<file path="config.mk">
export PLATFORM = ihp-sg13g2
export DESIGN_NAME = snn_step_scheduler_flat
export DESIGN_NICKNAME = d
export VERILOG_FILES = /design/src/rtl/snn_step_scheduler_if.sv /design/src/rtl/snn_step_scheduler.sv /design/src/flat_wrapper.sv
export SDC_FILE = /design/constraint.sdc
export NUM_CORES = 1
export LEC_CHECK = 0
export BUFFER_PORTS_ARGS = -buffer_cell sg13g2_buf_2
export CAP_MARGIN = 20
export CORE_MARGIN = 24
export CORE_UTILIZATION = 55
export CTS_CLUSTER_SIZE = 6
export DETAILED_ROUTE_END_ITERATION = 10
export GPL_ROUTABILITY_DRIVEN = 0
export PLACE_DENSITY = 0.84
export SLEW_MARGIN = 30
export SYNTH_ARGS = -nofsm -noshare
export SYNTH_HDL_FRONTEND = slang
export SYNTH_SLANG_ARGS = --single-unit
</file>
<file path="constraint.sdc">
create_clock -name system_clock -period 1.8 [get_ports system_clock]
set_input_delay 0.09 -clock system_clock [delete_from_list [all_inputs] [get_ports system_clock]]
set_output_delay 0.09 -clock system_clock [all_outputs]
set_load 0.05 [all_outputs]
</file>
<file path="src/rtl/snn_step_scheduler_if.sv">
// ============================================================================
//  Module   : snn_step_scheduler_if
//  Purpose  : Bundles the control, configuration, stimulus and status signals
//             of the SNN timestep scheduler.
//  Modports : master - controller/testbench side (drives start, abort,
//                      configuration, stimulus, delay_tick and SNN outputs)
//             slave  - scheduler side (drives snn_enable, snn_spikes, busy,
//                      done, step_count, spike_count0, spike_count1)
//  Revision : 1.0 - initial release
// ============================================================================
`default_nettype none

interface snn_step_scheduler_if #(
    parameter int SPIKE_W = 16,
    parameter int CNT_W   = 8
);
    // Control / configuration / stimulus
    logic               start;
    logic               abort;
    logic               cfg_valid;
    logic [CNT_W-1:0]   num_steps;
    logic [3:0]         settle_cycles;
    logic [SPIKE_W-1:0] spikes_in;
    logic               delay_tick;
    logic [1:0]         snn_spikes_out;

    // Scheduler outputs
    logic               snn_enable;
    logic [SPIKE_W-1:0] snn_spikes;
    logic               busy;
    logic               done;
    logic [CNT_W-1:0]   step_count;
    logic [CNT_W-1:0]   spike_count0;
    logic [CNT_W-1:0]   spike_count1;

    modport master (
        output start, abort, cfg_valid, num_steps, settle_cycles,
               spikes_in, delay_tick, snn_spikes_out,
        input  snn_enable, snn_spikes, busy, done, step_count,
               spike_count0, spike_count1
    );

    modport slave (
        input  start, abort, cfg_valid, num_steps, settle_cycles,
               spikes_in, delay_tick, snn_spikes_out,
        output snn_enable, snn_spikes, busy, done, step_count,
               spike_count0, spike_count1
    );
endinterface

`default_nettype wire

</file>
<file path="src/rtl/snn_step_scheduler.sv">
// ============================================================================
//  Module   : snn_step_scheduler
//  Purpose  : Sequences a spiking neural network through a number of
//             timesteps. Each step waits for a rising edge of the divided
//             delay_tick, strobes the SNN for one cycle, lets it settle, then
//             samples the two output neurons into saturating spike counters.
//  Ports    : system_clock - only clock, rising edge
//             rst_n        - asynchronous active-low reset
//             bus          - snn_step_scheduler_if.slave (start/abort,
//                            configuration, stimulus, SNN strobe and status)
//  Options  : SNN_SCHED_ONESHOT_INPUT_EN - when defined, the stimulus is
//             cleared in the first SAMPLE of a run so it is presented for
//             step 1 only; otherwise it is held for the whole run.
//  Revision : 1.0 - initial release
// ============================================================================
`default_nettype none

module snn_step_scheduler #(
    parameter int SPIKE_W = 16,
    parameter int CNT_W   = 8
) (
    input  wire logic            system_clock,
    input  wire logic            rst_n,
    snn_step_scheduler_if.slave  bus
);

    typedef enum logic [2:0] {
        S_IDLE      = 3'd0,
        S_LOAD      = 3'd1,
        S_WAIT_TICK = 3'd2,
        S_RUN       = 3'd3,
        S_SETTLE    = 3'd4,
        S_SAMPLE    = 3'd5,
        S_DONE      = 3'd6
    } state_t;

    state_t             state_q;
    logic               tick_q;
    logic [3:0]         settle_q;
    logic [3:0]         settle_cfg_q;
    logic               snn_enable_q;
    logic               busy_q;
    logic               done_q;
    logic [SPIKE_W-1:0] snn_spikes_q;
    logic [CNT_W-1:0]   step_count_q;
    logic [CNT_W-1:0]   spike_count0_q;
    logic [CNT_W-1:0]   spike_count1_q;

    // Next values computed outside the FSM block
    logic               tick_rise_d;
    logic [CNT_W-1:0]   step_count_d;
    logic [CNT_W-1:0]   spike_count0_d;
    logic [CNT_W-1:0]   spike_count1_d;

    // Edge detect against the copy registered on the previous cycle; an edge
    // that happened before WAIT_TICK was entered has already been absorbed
    // into tick_q and is therefore not seen.
    assign tick_rise_d    = bus.delay_tick & ~tick_q;
    assign step_count_d   = step_count_q + CNT_W'(1);
    assign spike_count0_d = (&spike_count0_q) ? spike_count0_q
                          : spike_count0_q + CNT_W'(bus.snn_spikes_out[0]);
    assign spike_count1_d = (&spike_count1_q) ? spike_count1_q
                          : spike_count1_q + CNT_W'(bus.snn_spikes_out[1]);

    always_ff @(posedge system_clock or negedge rst_n) begin
        if (!rst_n) begin
            state_q        <= S_IDLE;
            tick_q         <= 1'b0;
            settle_q       <= 4'd0;
            settle_cfg_q   <= 4'd0;
            snn_enable_q   <= 1'b0;
            busy_q         <= 1'b0;
            done_q         <= 1'b0;
            snn_spikes_q   <= '0;
            step_count_q   <= '0;
            spike_count0_q <= '0;
            spike_count1_q <= '0;
        end else begin
            tick_q       <= bus.delay_tick;
            // Strobes default low; only the transitions into RUN / DONE raise them
            snn_enable_q <= 1'b0;
            done_q       <= 1'b0;

            if ((state_q != S_IDLE) && bus.abort) begin
                // Abort wins over everything; counters keep their values
                state_q <= S_IDLE;
                busy_q  <= 1'b0;
            end else begin
                case (state_q)
                    S_IDLE: begin
                        if (bus.start && bus.cfg_valid && (bus.num_steps != '0)) begin
                            state_q <= S_LOAD;
                            busy_q  <= 1'b1;
                        end
                    end
                    S_LOAD: begin
                        snn_spikes_q   <= bus.spikes_in;
                        step_count_q   <= '0;
                        spike_count0_q <= '0;
                        spike_count1_q <= '0;
                        // Settle length is frozen for the run
                        settle_cfg_q   <= bus.settle_cycles;
                        state_q        <= S_WAIT_TICK;
                    end
                    S_WAIT_TICK: begin
                        if (tick_rise_d) begin
                            state_q      <= S_RUN;
                            snn_enable_q <= 1'b1;
                        end
                    end
                    S_RUN: begin
                        settle_q <= settle_cfg_q;
                        state_q  <= S_SETTLE;
                    end
                    S_SETTLE: begin
                        // A count of 0 or 1 both give a single SETTLE cycle
                        if (settle_q < 4'd2) begin
                            state_q <= S_SAMPLE;
                        end else begin
                            settle_q <= settle_q - 4'd1;
                        end
                    end
                    S_SAMPLE: begin
                        spike_count0_q <= spike_count0_d;
                        spike_count1_q <= spike_count1_d;
                        step_count_q   <= step_count_d;
`ifdef SNN_SCHED_ONESHOT_INPUT_EN
                        // Clearing on every SAMPLE is equivalent to clearing on
                        // the first one: later SAMPLEs find it already zero.
                        snn_spikes_q   <= '0;
`endif
                        // num_steps is compared live; a value already passed
                        // is only met again after step_count wraps.
                        if (step_count_d == bus.num_steps) begin
                            state_q <= S_DONE;
                            done_q  <= 1'b1;
                        end else begin
                            state_q <= S_WAIT_TICK;
                        end
                    end
                    S_DONE: begin
                        state_q <= S_IDLE;
                        busy_q  <= 1'b0;
                    end
                    default: begin
                        state_q <= S_IDLE;
                        busy_q  <= 1'b0;
                    end
                endcase
            end
        end
    end

    assign bus.snn_enable   = snn_enable_q;
    assign bus.snn_spikes   = snn_spikes_q;
    assign bus.busy         = busy_q;
    assign bus.done         = done_q;
    assign bus.step_count   = step_count_q;
    assign bus.spike_count0 = spike_count0_q;
    assign bus.spike_count1 = spike_count1_q;

endmodule

`default_nettype wire

</file>
<file path="src/flat_wrapper.sv">
// flat-port wrapper written by rule: the top's interface ports become plain ports
module snn_step_scheduler_flat 
#(
    parameter int SPIKE_W = 16,
    parameter int CNT_W   = 8
)
  (system_clock, rst_n, bus_start, bus_abort, bus_cfg_valid, bus_num_steps, bus_settle_cycles, bus_spikes_in, bus_delay_tick, bus_snn_spikes_out, bus_snn_enable, bus_snn_spikes, bus_busy, bus_done, bus_step_count, bus_spike_count0, bus_spike_count1);
  snn_step_scheduler_if #(.SPIKE_W(SPIKE_W), .CNT_W(CNT_W)) bus_i ();
  input  wire logic system_clock;
  input  wire logic rst_n;
  input wire logic [$bits(bus_i.start)-1:0] bus_start;
  input wire logic [$bits(bus_i.abort)-1:0] bus_abort;
  input wire logic [$bits(bus_i.cfg_valid)-1:0] bus_cfg_valid;
  input wire logic [$bits(bus_i.num_steps)-1:0] bus_num_steps;
  input wire logic [$bits(bus_i.settle_cycles)-1:0] bus_settle_cycles;
  input wire logic [$bits(bus_i.spikes_in)-1:0] bus_spikes_in;
  input wire logic [$bits(bus_i.delay_tick)-1:0] bus_delay_tick;
  input wire logic [$bits(bus_i.snn_spikes_out)-1:0] bus_snn_spikes_out;
  output wire logic [$bits(bus_i.snn_enable)-1:0] bus_snn_enable;
  output wire logic [$bits(bus_i.snn_spikes)-1:0] bus_snn_spikes;
  output wire logic [$bits(bus_i.busy)-1:0] bus_busy;
  output wire logic [$bits(bus_i.done)-1:0] bus_done;
  output wire logic [$bits(bus_i.step_count)-1:0] bus_step_count;
  output wire logic [$bits(bus_i.spike_count0)-1:0] bus_spike_count0;
  output wire logic [$bits(bus_i.spike_count1)-1:0] bus_spike_count1;
  assign bus_i.start = bus_start;
  assign bus_i.abort = bus_abort;
  assign bus_i.cfg_valid = bus_cfg_valid;
  assign bus_i.num_steps = bus_num_steps;
  assign bus_i.settle_cycles = bus_settle_cycles;
  assign bus_i.spikes_in = bus_spikes_in;
  assign bus_i.delay_tick = bus_delay_tick;
  assign bus_i.snn_spikes_out = bus_snn_spikes_out;
  assign bus_snn_enable = bus_i.snn_enable;
  assign bus_snn_spikes = bus_i.snn_spikes;
  assign bus_busy = bus_i.busy;
  assign bus_done = bus_i.done;
  assign bus_step_count = bus_i.step_count;
  assign bus_spike_count0 = bus_i.spike_count0;
  assign bus_spike_count1 = bus_i.spike_count1;
  snn_step_scheduler #(.SPIKE_W(SPIKE_W), .CNT_W(CNT_W)) u_core (.system_clock(system_clock), .rst_n(rst_n), .bus(bus_i));
endmodule
</file>
==> results of run 1 <==
## per-stage QoR
| step | power (mW) | hold slack [ns] |
|---|---|---|
| floorplan | 3.01 | 0.122 |
| global placement | 3.31 | 0.190 |
| detailed placement | 3.35 | 0.192 |
| CTS | 3.78 | 0.0285 |
| global route | 3.92 | 0.0103 |
| finish | 3.75 | 0.0405 |
## state kept, by name, indices dropped and copies added, names as in the netlist
name and flops:
u_core.settle_cfg_q 4, u_core.tick_q 1, u_core.bus.spike_count1 8, u_core.bus.step_count 8
u_core.state_q 3, u_core.bus.snn_enable 1, u_core.bus.spike_count0 8, u_core.bus.snn_spikes 16
u_core.bus.busy 1, u_core.settle_q 4, u_core.bus.done 1
## worst max-delay path: stages, from the launching register on
cell             delay [ns]
sg13g2_dfrbpq_1        0.24
sg13g2_buf_1           0.18
sg13g2_nor2b_1         0.18
sg13g2_nand3_1         0.13
sg13g2_a21oi_1         0.26
sg13g2_mux2_1          0.22
sg13g2_o21ai_1         0.03
## layer usage
layer	share of wire, %	track usage (%)
Metal4	2.8	0
Metal5	0	0
Metal3	39	9.34
Metal2	58	19.0
## cells in the final DEF, fill, tap and decap left out, types with 4 or more instances in the layout
cell,Yosys,routed
sg13g2_a221oi_1,4,4
sg13g2_nand3_1,9,9
sg13g2_mux2_1,26,26
sg13g2_buf_1,1,27
sg13g2_xor2_1,7,7
sg13g2_nand4_1,5,5
sg13g2_nor4_1,9,9
sg13g2_dfrbpq_1,55,55
sg13g2_nor3_1,14,14
sg13g2_or2_1,4,4
sg13g2_inv_1,17,18
sg13g2_nand2_1,20,20
sg13g2_buf_2,3,78
sg13g2_and2_1,5,5
sg13g2_nor2_1,23,23
sg13g2_buf_4,3,9
sg13g2_a21o_1,7,7
sg13g2_nor2b_1,11,11
sg13g2_a22oi_1,6,6
sg13g2_a21oi_1,11,11
sg13g2_o21ai_1,10,10
sg13g2_xnor2_1,11,11
## report_power, final
part	internal (mW)	switching (mW)
combinational	0.374	0.667
clock	0.186	0.248
sequential	2.12	0.157
total	2.68	1.07
## cells by family (layout without fill, tap and decap cells)
group	Yosys count	in the layout
flops	55	55
buf+inv	29	133
mux	27	27
simple gates	115	115
xor+xnor	18	18
compound gates	38	38
## path summary, 6_finish.rpt
check                      cells after the start                        end                   start
setup reg to reg                               6         u_core.settle_q[0]       u_core.state_q[2]
max in group asynchronous                      3   u_core.bus.step_count[1]                   rst_n
hold reg to reg                                2         u_core.settle_q[0]  u_core.settle_cfg_q[0]
setup / recovery                               6         u_core.settle_q[0]       u_core.state_q[2]
min in group asynchronous                      1  u_core.bus.snn_spikes[15]                   rst_n
hold / removal                                 2     u_core.settle_cfg_q[3]    bus_settle_cycles[3]
## layout make-up
type | count | area, um^2
clock buffers | 9 | 131
fillers | 453 | 3100
repair buffers | 106 | 920
inverters | 17 | 92.5
clock inverters | 1 | 5.44
multi-input cells | 198 | 2220
flip-flops and latches | 55 | 2690
## what timing repair did
action	in CTS	in global routing
hold buffers	1	0
endpoints found under the setup margin	0	0
hold endpoints to repair	1	0
==> results.txt, run 1 <==
The path class of the tightest hold or removal check is in -> reg. The remaining max-slew budget at the tightest pin is 87.7%, and the number of cells produced by synthesis is 282. After floorplanning, the core was sized to cover 9160 um^2. The number of gates given a new drive strength after cts was 0. The largest fanout on the critical path works out to 8. The clock tree synthesis step divided the H-tree into 3 levels. The number of tapcells came out at 0.

DRC marker count from the first detailed-route iteration: 127. The first global-routing pass estimated 16100 um of wire. The run gives 9 as the number of buffers inserted during clock tree synthesis. Number of placed cells counting well taps: 375. The die covers 21100 um^2. The flow ran to the end, and the final reports show no timing, DRC or antenna violations. The number of synthesized register bits works out to 55. The biggest area contributor in the post-synthesis netlist is sg13g2_dfrbpq_1. The portion of netlist area occupied by mux cells was 9.46%; the x dimension of the die was 145 um.

Dividing the detail-routed via count by the number of cells gives 5.97. The worst register-to-register path has a setup slack of 0.43 ns. The die is 145 um tall. The final layout contains routed wiring with a total length of 10300 um. The area share of and/or/nand/nor cells after synthesis is 20.4%.

Setup repair after global routing left no endpoint under its margin. Synthesized net count: 318. After detailed routing, the average wire length per cell comes to 26.6 um.

For this design the ratio of total power to cell area is 619 nW/um^2. Synthesized-area fraction occupied by ao, oa, aoi and oai cells: 7.74%. The worst-case IR drop observed on VDD is 4.71 mV. The routed design uses 291 um of Metal4 wire. For the pin with the worst max-slew slack, the measured transition is 0.309 ns. After clock tree synthesis, the clock-pin slew on the worst setup and hold paths is 0.05 ns.

By area, the combinational part of the netlist is dominated by simple AND/OR/NAND/NOR gates. Once detailed placement completed, the half-perimeter wirelength came to 8330 um. Cells fill 66.1% of the core in the end.

In this run the post-CTS setup repair buffer count came out at 0. 0 antenna diodes ended up in the layout. Entering global routing, the biggest net connects 9 pins. The final layout contains 423 nets. Once the floorplan was initialized, standard cells occupied 56.8% of the core. The cell row count was 25; the fraction of the yosys area taken by sequential cells was 51.8%.

At the worst endpoint, the required time is 1.91 ns. For this run, the leading register cell type out of synthesis is sg13g2_dfrbpq_1. For the total via count after detailed routing, the log shows 2304. The cell with the most instances after synthesis is sg13g2_dfrbpq_1. For the total cell area at the placement stage, the log shows 5910 um^2. The critical path capture point type is a flop. Final-report max-slew violation count: 0. Global routing consumed, over all layers together, 6.79% of the routing resources. The arrival time of data at the critical path endpoint is 1.49 ns. The detail route stage leaves a number of antenna-violating nets equal to 0.

The count of cells in the finished layout, fillers not included, comes to 386. The maximum clock insertion buffer count was 2; the total DRC errors in the routed layout was 0. After detailed routing, the wire length on Metal2 is 5950 um. Max-cap violations in this run came to 0. For this design the top-level I/O count stands at 79. The synthesized area per cell is 18.4 um^2, and the synthesis-to-layout area growth is 16.5%.

The hold violation total from the final report is 0, and the final setup violation count is 0. The number of antenna violations at the first check in global routing came out at 0. Clock skew on the completed layout was measured at 0.00430 ns. TritonCTS built the clock tree. The commonest cells after synthesis are 55 x sg13g2_dfrbpq_1, 26 x sg13g2_mux2_1, 23 x sg13g2_nor2_1.

The tree built by TritonCTS fans out to 55 sinks. Number of max-fanout violations in the final report: 0. The worst slack at placement was 0.438 ns.

The leakage power figure is 227 nW, and the number of buffer cells added on primary ports is 78. The source-to-sink clock delay at the later pin of the worst-skew pair came out at 0.23 ns. The post-layout minimum cycle time was 1.37 ns.

The worst path uses 76.3% of the clock period. After global routing the overflow that remains totals 0. For the yosys synthesis warning count, the log shows 1. Ranked by total cell area, the synthesized netlist is headed by sg13g2_dfrbpq_1 52%, sg13g2_mux2_1 9.1%, sg13g2_nor2_1 3.2%. The critical path start-end classification was reg -> reg. Summed over its instances, the top area cell type makes up 51.8% of the synthesized netlist area. The Metal3 layer wire length in the routed design was 4020 um; the proportion of layout cells with a drive suffix above 1 was 23.8%. The worst setup path is launched from a flop. In the post-route analysis, the smallest setup slack over all paths is 0.426 ns. The buffer type at the clock tree root is sg13g2_buf_4. The synthesized netlist occupies a cell area of 5200 um^2. The via count of the first global-routing pass came out at 2394. The post-layout instance area is 6060 um^2, and the number of distinct library cells after synthesis is 32. Of the total synthesized cell area, the portion taken by XOR and XNOR cells is 5.02%. For this run, the top clock speed supported by timing is 0.728 GHz. The summed negative setup slack over all endpoints is 0 ns, and the count of TritonRoute iterations in the first routing pass is 4.
Power figures use the tool's default switching activity.
==> inputs of run 2 (changes only) <==
Settings changed: CORE_UTILIZATION 55 to 54, PLACE_DENSITY 0.84 to 0.83.
Clock period 1.8 ns to 1.3 ns, I/O delays scaled along.
==> run 2 against run 1 <==
  * Combinational power rose by 39%
  * Sequential share of layout area fell by 0.68 points
  * Die area rose by 1.2%
  * Core utilization rose by 0.37 points
==> results.txt, run 2 (synthesis gave the netlist of run 1 again) <==
The share of the clock period used by the worst path after layout was 88.2% (was 76.3%). The critical path startpoint category was a flop (unchanged). Effective utilization at floorplan: 56.2% (was 56.8%). The run gives 9930 um (was 10300 um) as the final routed wirelength across all metal layers.

The area of the die is 21400 um^2 (was 21100 um^2), and the arrival time of data at the critical path endpoint is 1.26 ns (was 1.49 ns). The count of H-tree levels built during CTS was 3 (unchanged). The total DRC errors in the routed layout is 0 (unchanged), and the cell depth of the worst min-delay path is 2 (unchanged).

The logs give 227 nW (about the same) for the leakage power figure and 55 (unchanged) for the number of sinks handled by clock tree synthesis. The run gives 0.23 ns (about the same) as the source-to-sink clock delay at the later pin of the worst-skew pair. Terminus of the critical flop-to-flop path: u_core.bus.spike_count0[6] (was u_core.settle_q[0]). The run gives 0 (unchanged) as the count of max-cap constraint violations. The worst slack at placement is 0.104 ns (was 0.438 ns). Count of cells along the worst register-to-register path: 6 (unchanged). The synthesis-to-layout area growth was 18.4% (was 16.5%); the required time at the endpoint of the critical path was 1.42 ns (was 1.91 ns). Setup repair after global routing left no endpoint under its margin. The average via count per standard cell was 5.81 (was 5.97); the achievable clock frequency was 0.872 GHz (was 0.728 GHz). The count of inserted antenna diode cells came out at 0 (unchanged). The tools report the count of nets after finishing as 427 (was 423). The run gives 6.41% (was 6.79%) as the global-route usage over all layers.

Highest-delay cell along the critical path: sg13g2_or4_1 (was sg13g2_a21oi_1). The run gives 8020 um (was 8330 um) as the detailed placer's ending HPWL. The top-level port count was 79 (unchanged). For the count of TritonRoute iterations in the first routing pass, the log shows 4 (unchanged). Worst min-delay path class: in -> reg (unchanged). The maximum clock insertion buffer count came out at 2 (unchanged). For the number of tapcells, the log shows 0 (unchanged). The proportion of layout cells with a drive suffix above 1 works out to 25.4% (was 23.8%). The hold violation total from the final report came out at 0 (unchanged).

The summed negative setup slack over all endpoints came out at 0 ns (unchanged). For the remaining max-slew budget at the tightest pin, the log shows 89.8% (was 87.7%). The wire length per cell after detailed routing is 25.5 um (was 26.6 um).

The post-layout minimum cycle time was 1.15 ns (was 1.37 ns). The logs give 0 (unchanged) for the final-report max-slew violation count and 125 (was 127) for the DRC marker count from the first detailed-route iteration. The largest fanout on the critical path is 6 (was 8), and the number of flip-flops under the largest register name is 16 (unchanged).

The height of the die was 146 um (was 145 um). The worst flop-to-flop path startpoint was u_core.state_q[1] (was u_core.state_q[2]). Critical path capture point type: a flop (unchanged).

The x dimension of the die was 146 um (was 145 um). The number of max-fanout violations in the final report was 0 (unchanged). The minimum setup slack in the final design is 0.153 ns (was 0.426 ns).

For the final design utilization, the log shows 66.5% (was 66.1%). The cell row count is 25 (unchanged), and the largest net degree at the start of global routing is 9 (unchanged). The logs give 2267 (was 2304) for the total via count after detailed routing and 463 (was 453) for the number of fillers in the final layout.

Actual transition at the worst max-transition pin: 0.256 ns (was 0.309 ns). The run gives 15600 um (was 16100 um) as the wire length of the first global-routing pass. The floorplan core area came out at 9250 um^2 (was 9160 um^2).

The worst clock skew on the final layout came out at 0.00402 ns (was 0.00430 ns). The final setup violation count came out at 0 (unchanged). The critical path start-end classification is reg -> reg (unchanged).

The slack of the worst reg-to-reg path is 0.15 ns (was 0.43 ns). The tools report the buffer type at the clock tree root as sg13g2_buf_4 (unchanged). The number of antenna violations at the first check in global routing is 0 (unchanged).

Critical hold path startpoint: bus_spikes_in[3] (was bus_settle_cycles[3]). The run gives 0 (unchanged) as the leftover overflow at the end of global routing. The flow ran to the end, and the final reports show no timing, DRC or antenna violations. The run gives 2409 (was 2394) as the via count of the first global-routing pass.

TritonCTS built the clock tree. The number of buffer cells added on primary ports was 78 (unchanged). Critical path, cell by cell: nand2b_1 -> buf_1 -> or4_1 -> nor4_1 -> xnor2_1 -> nor2_1 (was buf_1 -> nor2b_1 -> nand3_1 -> a21oi_1 -> mux2_1 -> o21ai_1).

Worst stage delay on the critical path: 0.26 ns (about the same). The post-route antenna net violation count was 0 (unchanged). The peak supply drop came out at 6.68 mV (was 4.71 mV). The most common library cell in the layout ignoring fill and taps was sg13g2_buf_2 (unchanged). Clock transition at the registers of the reported paths: 0.05 ns (about the same). Leading cell types in the layout, fill and taps excluded: 80 x sg13g2_buf_2, 55 x sg13g2_dfrbpq_1, 26 x sg13g2_mux2_1 (was 78 x sg13g2_buf_2, 55 x sg13g2_dfrbpq_1, 27 x sg13g2_buf_1).

The capture endpoint of the worst hold path was u_core.bus.snn_spikes[3] (was u_core.settle_cfg_q[3]). The number of buffers inserted during clock tree synthesis was 9 (unchanged); the total power divided by cell area was 845 nW/um^2 (was 619 nW/um^2).
==> run 2: cell count changes in the layout (fill, tap and decap cells not counted), sizes merged <==
cell and change:
buf +2, dlygate4sd3 +2
==> run 2: how the worst max path moves through the flow <==
| stage | end | slack [ns] | cells past startpoint | start |
|---|---|---|---|---|
| global placement | u_core.state_q[2] | 0.17 | 5 | u_core.bus.step_count[2] |
| detailed placement | u_core.settle_q[0] | 0.10 | 5 | u_core.state_q[2] |
| global route | u_core.bus.spike_count0[2] | 0.008 | 5 | u_core.state_q[2] |
| finish | u_core.bus.spike_count0[6] | 0.15 | 6 | u_core.state_q[1] |
| floorplan | u_core.bus.step_count[7] | 0.05 | 6 | u_core.bus.step_count[1] |
| CTS | u_core.settle_q[0] | 0.1 | 5 | u_core.state_q[2] |
==> run 2: stage by stage <==
step	instances	power, mW	hold slack (ns)	instance area (um^2)
2_1_floorplan	282	4.17	0.0972	5200
5_1_grt	390	5.43	0.00717	6150
6_report	390	5.20	0.0255	6150
3_5_place_dp	376	4.65	0.169	5950
4_1_cts	387	5.25	0.00843	6100
3_3_place_gp	376	4.60	0.165	5950
==> run 2: worst max-delay path: cells and delay by family (launching register included) <==
kind,cells,cell delay [ns]
buffers and inverters,1,0.13
XOR/XNOR,1,0.13
flip-flops,1,0.21
AND/OR/NAND/NOR,4,0.57
==> run 2: layout make-up <==
cell class                 count  area (um^2)  share of cell area [%]
sequential                    55         2690                    43.8
multi-input combinational    198         2220                    36.1
timing repair buffer         110         1010                    16.4
clock buffer                   9          131                    2.12
inverter                      17         92.5                    1.50
clock inverter                 1         5.44                  0.0884
==> run 2: timing repair <==
action,in CTS,in global routing
setup buffers,0,1
gates resized for setup,0,1
setup endpoints to repair,0,5
endpoints found under the hold margin,1,2
hold buffers,1,2
==> run 2: where the power goes <==
group / internal, mW / switching [mW]
combinational: 0.532 / 0.920
sequential: 2.93 / 0.213
clock: 0.258 / 0.344
==> run 2: per-layer routing <==
metal	wire length, um	global-route usage [%]
Metal3	4020	9.49
Metal5	0	0
Metal4	127	0
Metal2	5790	17.0
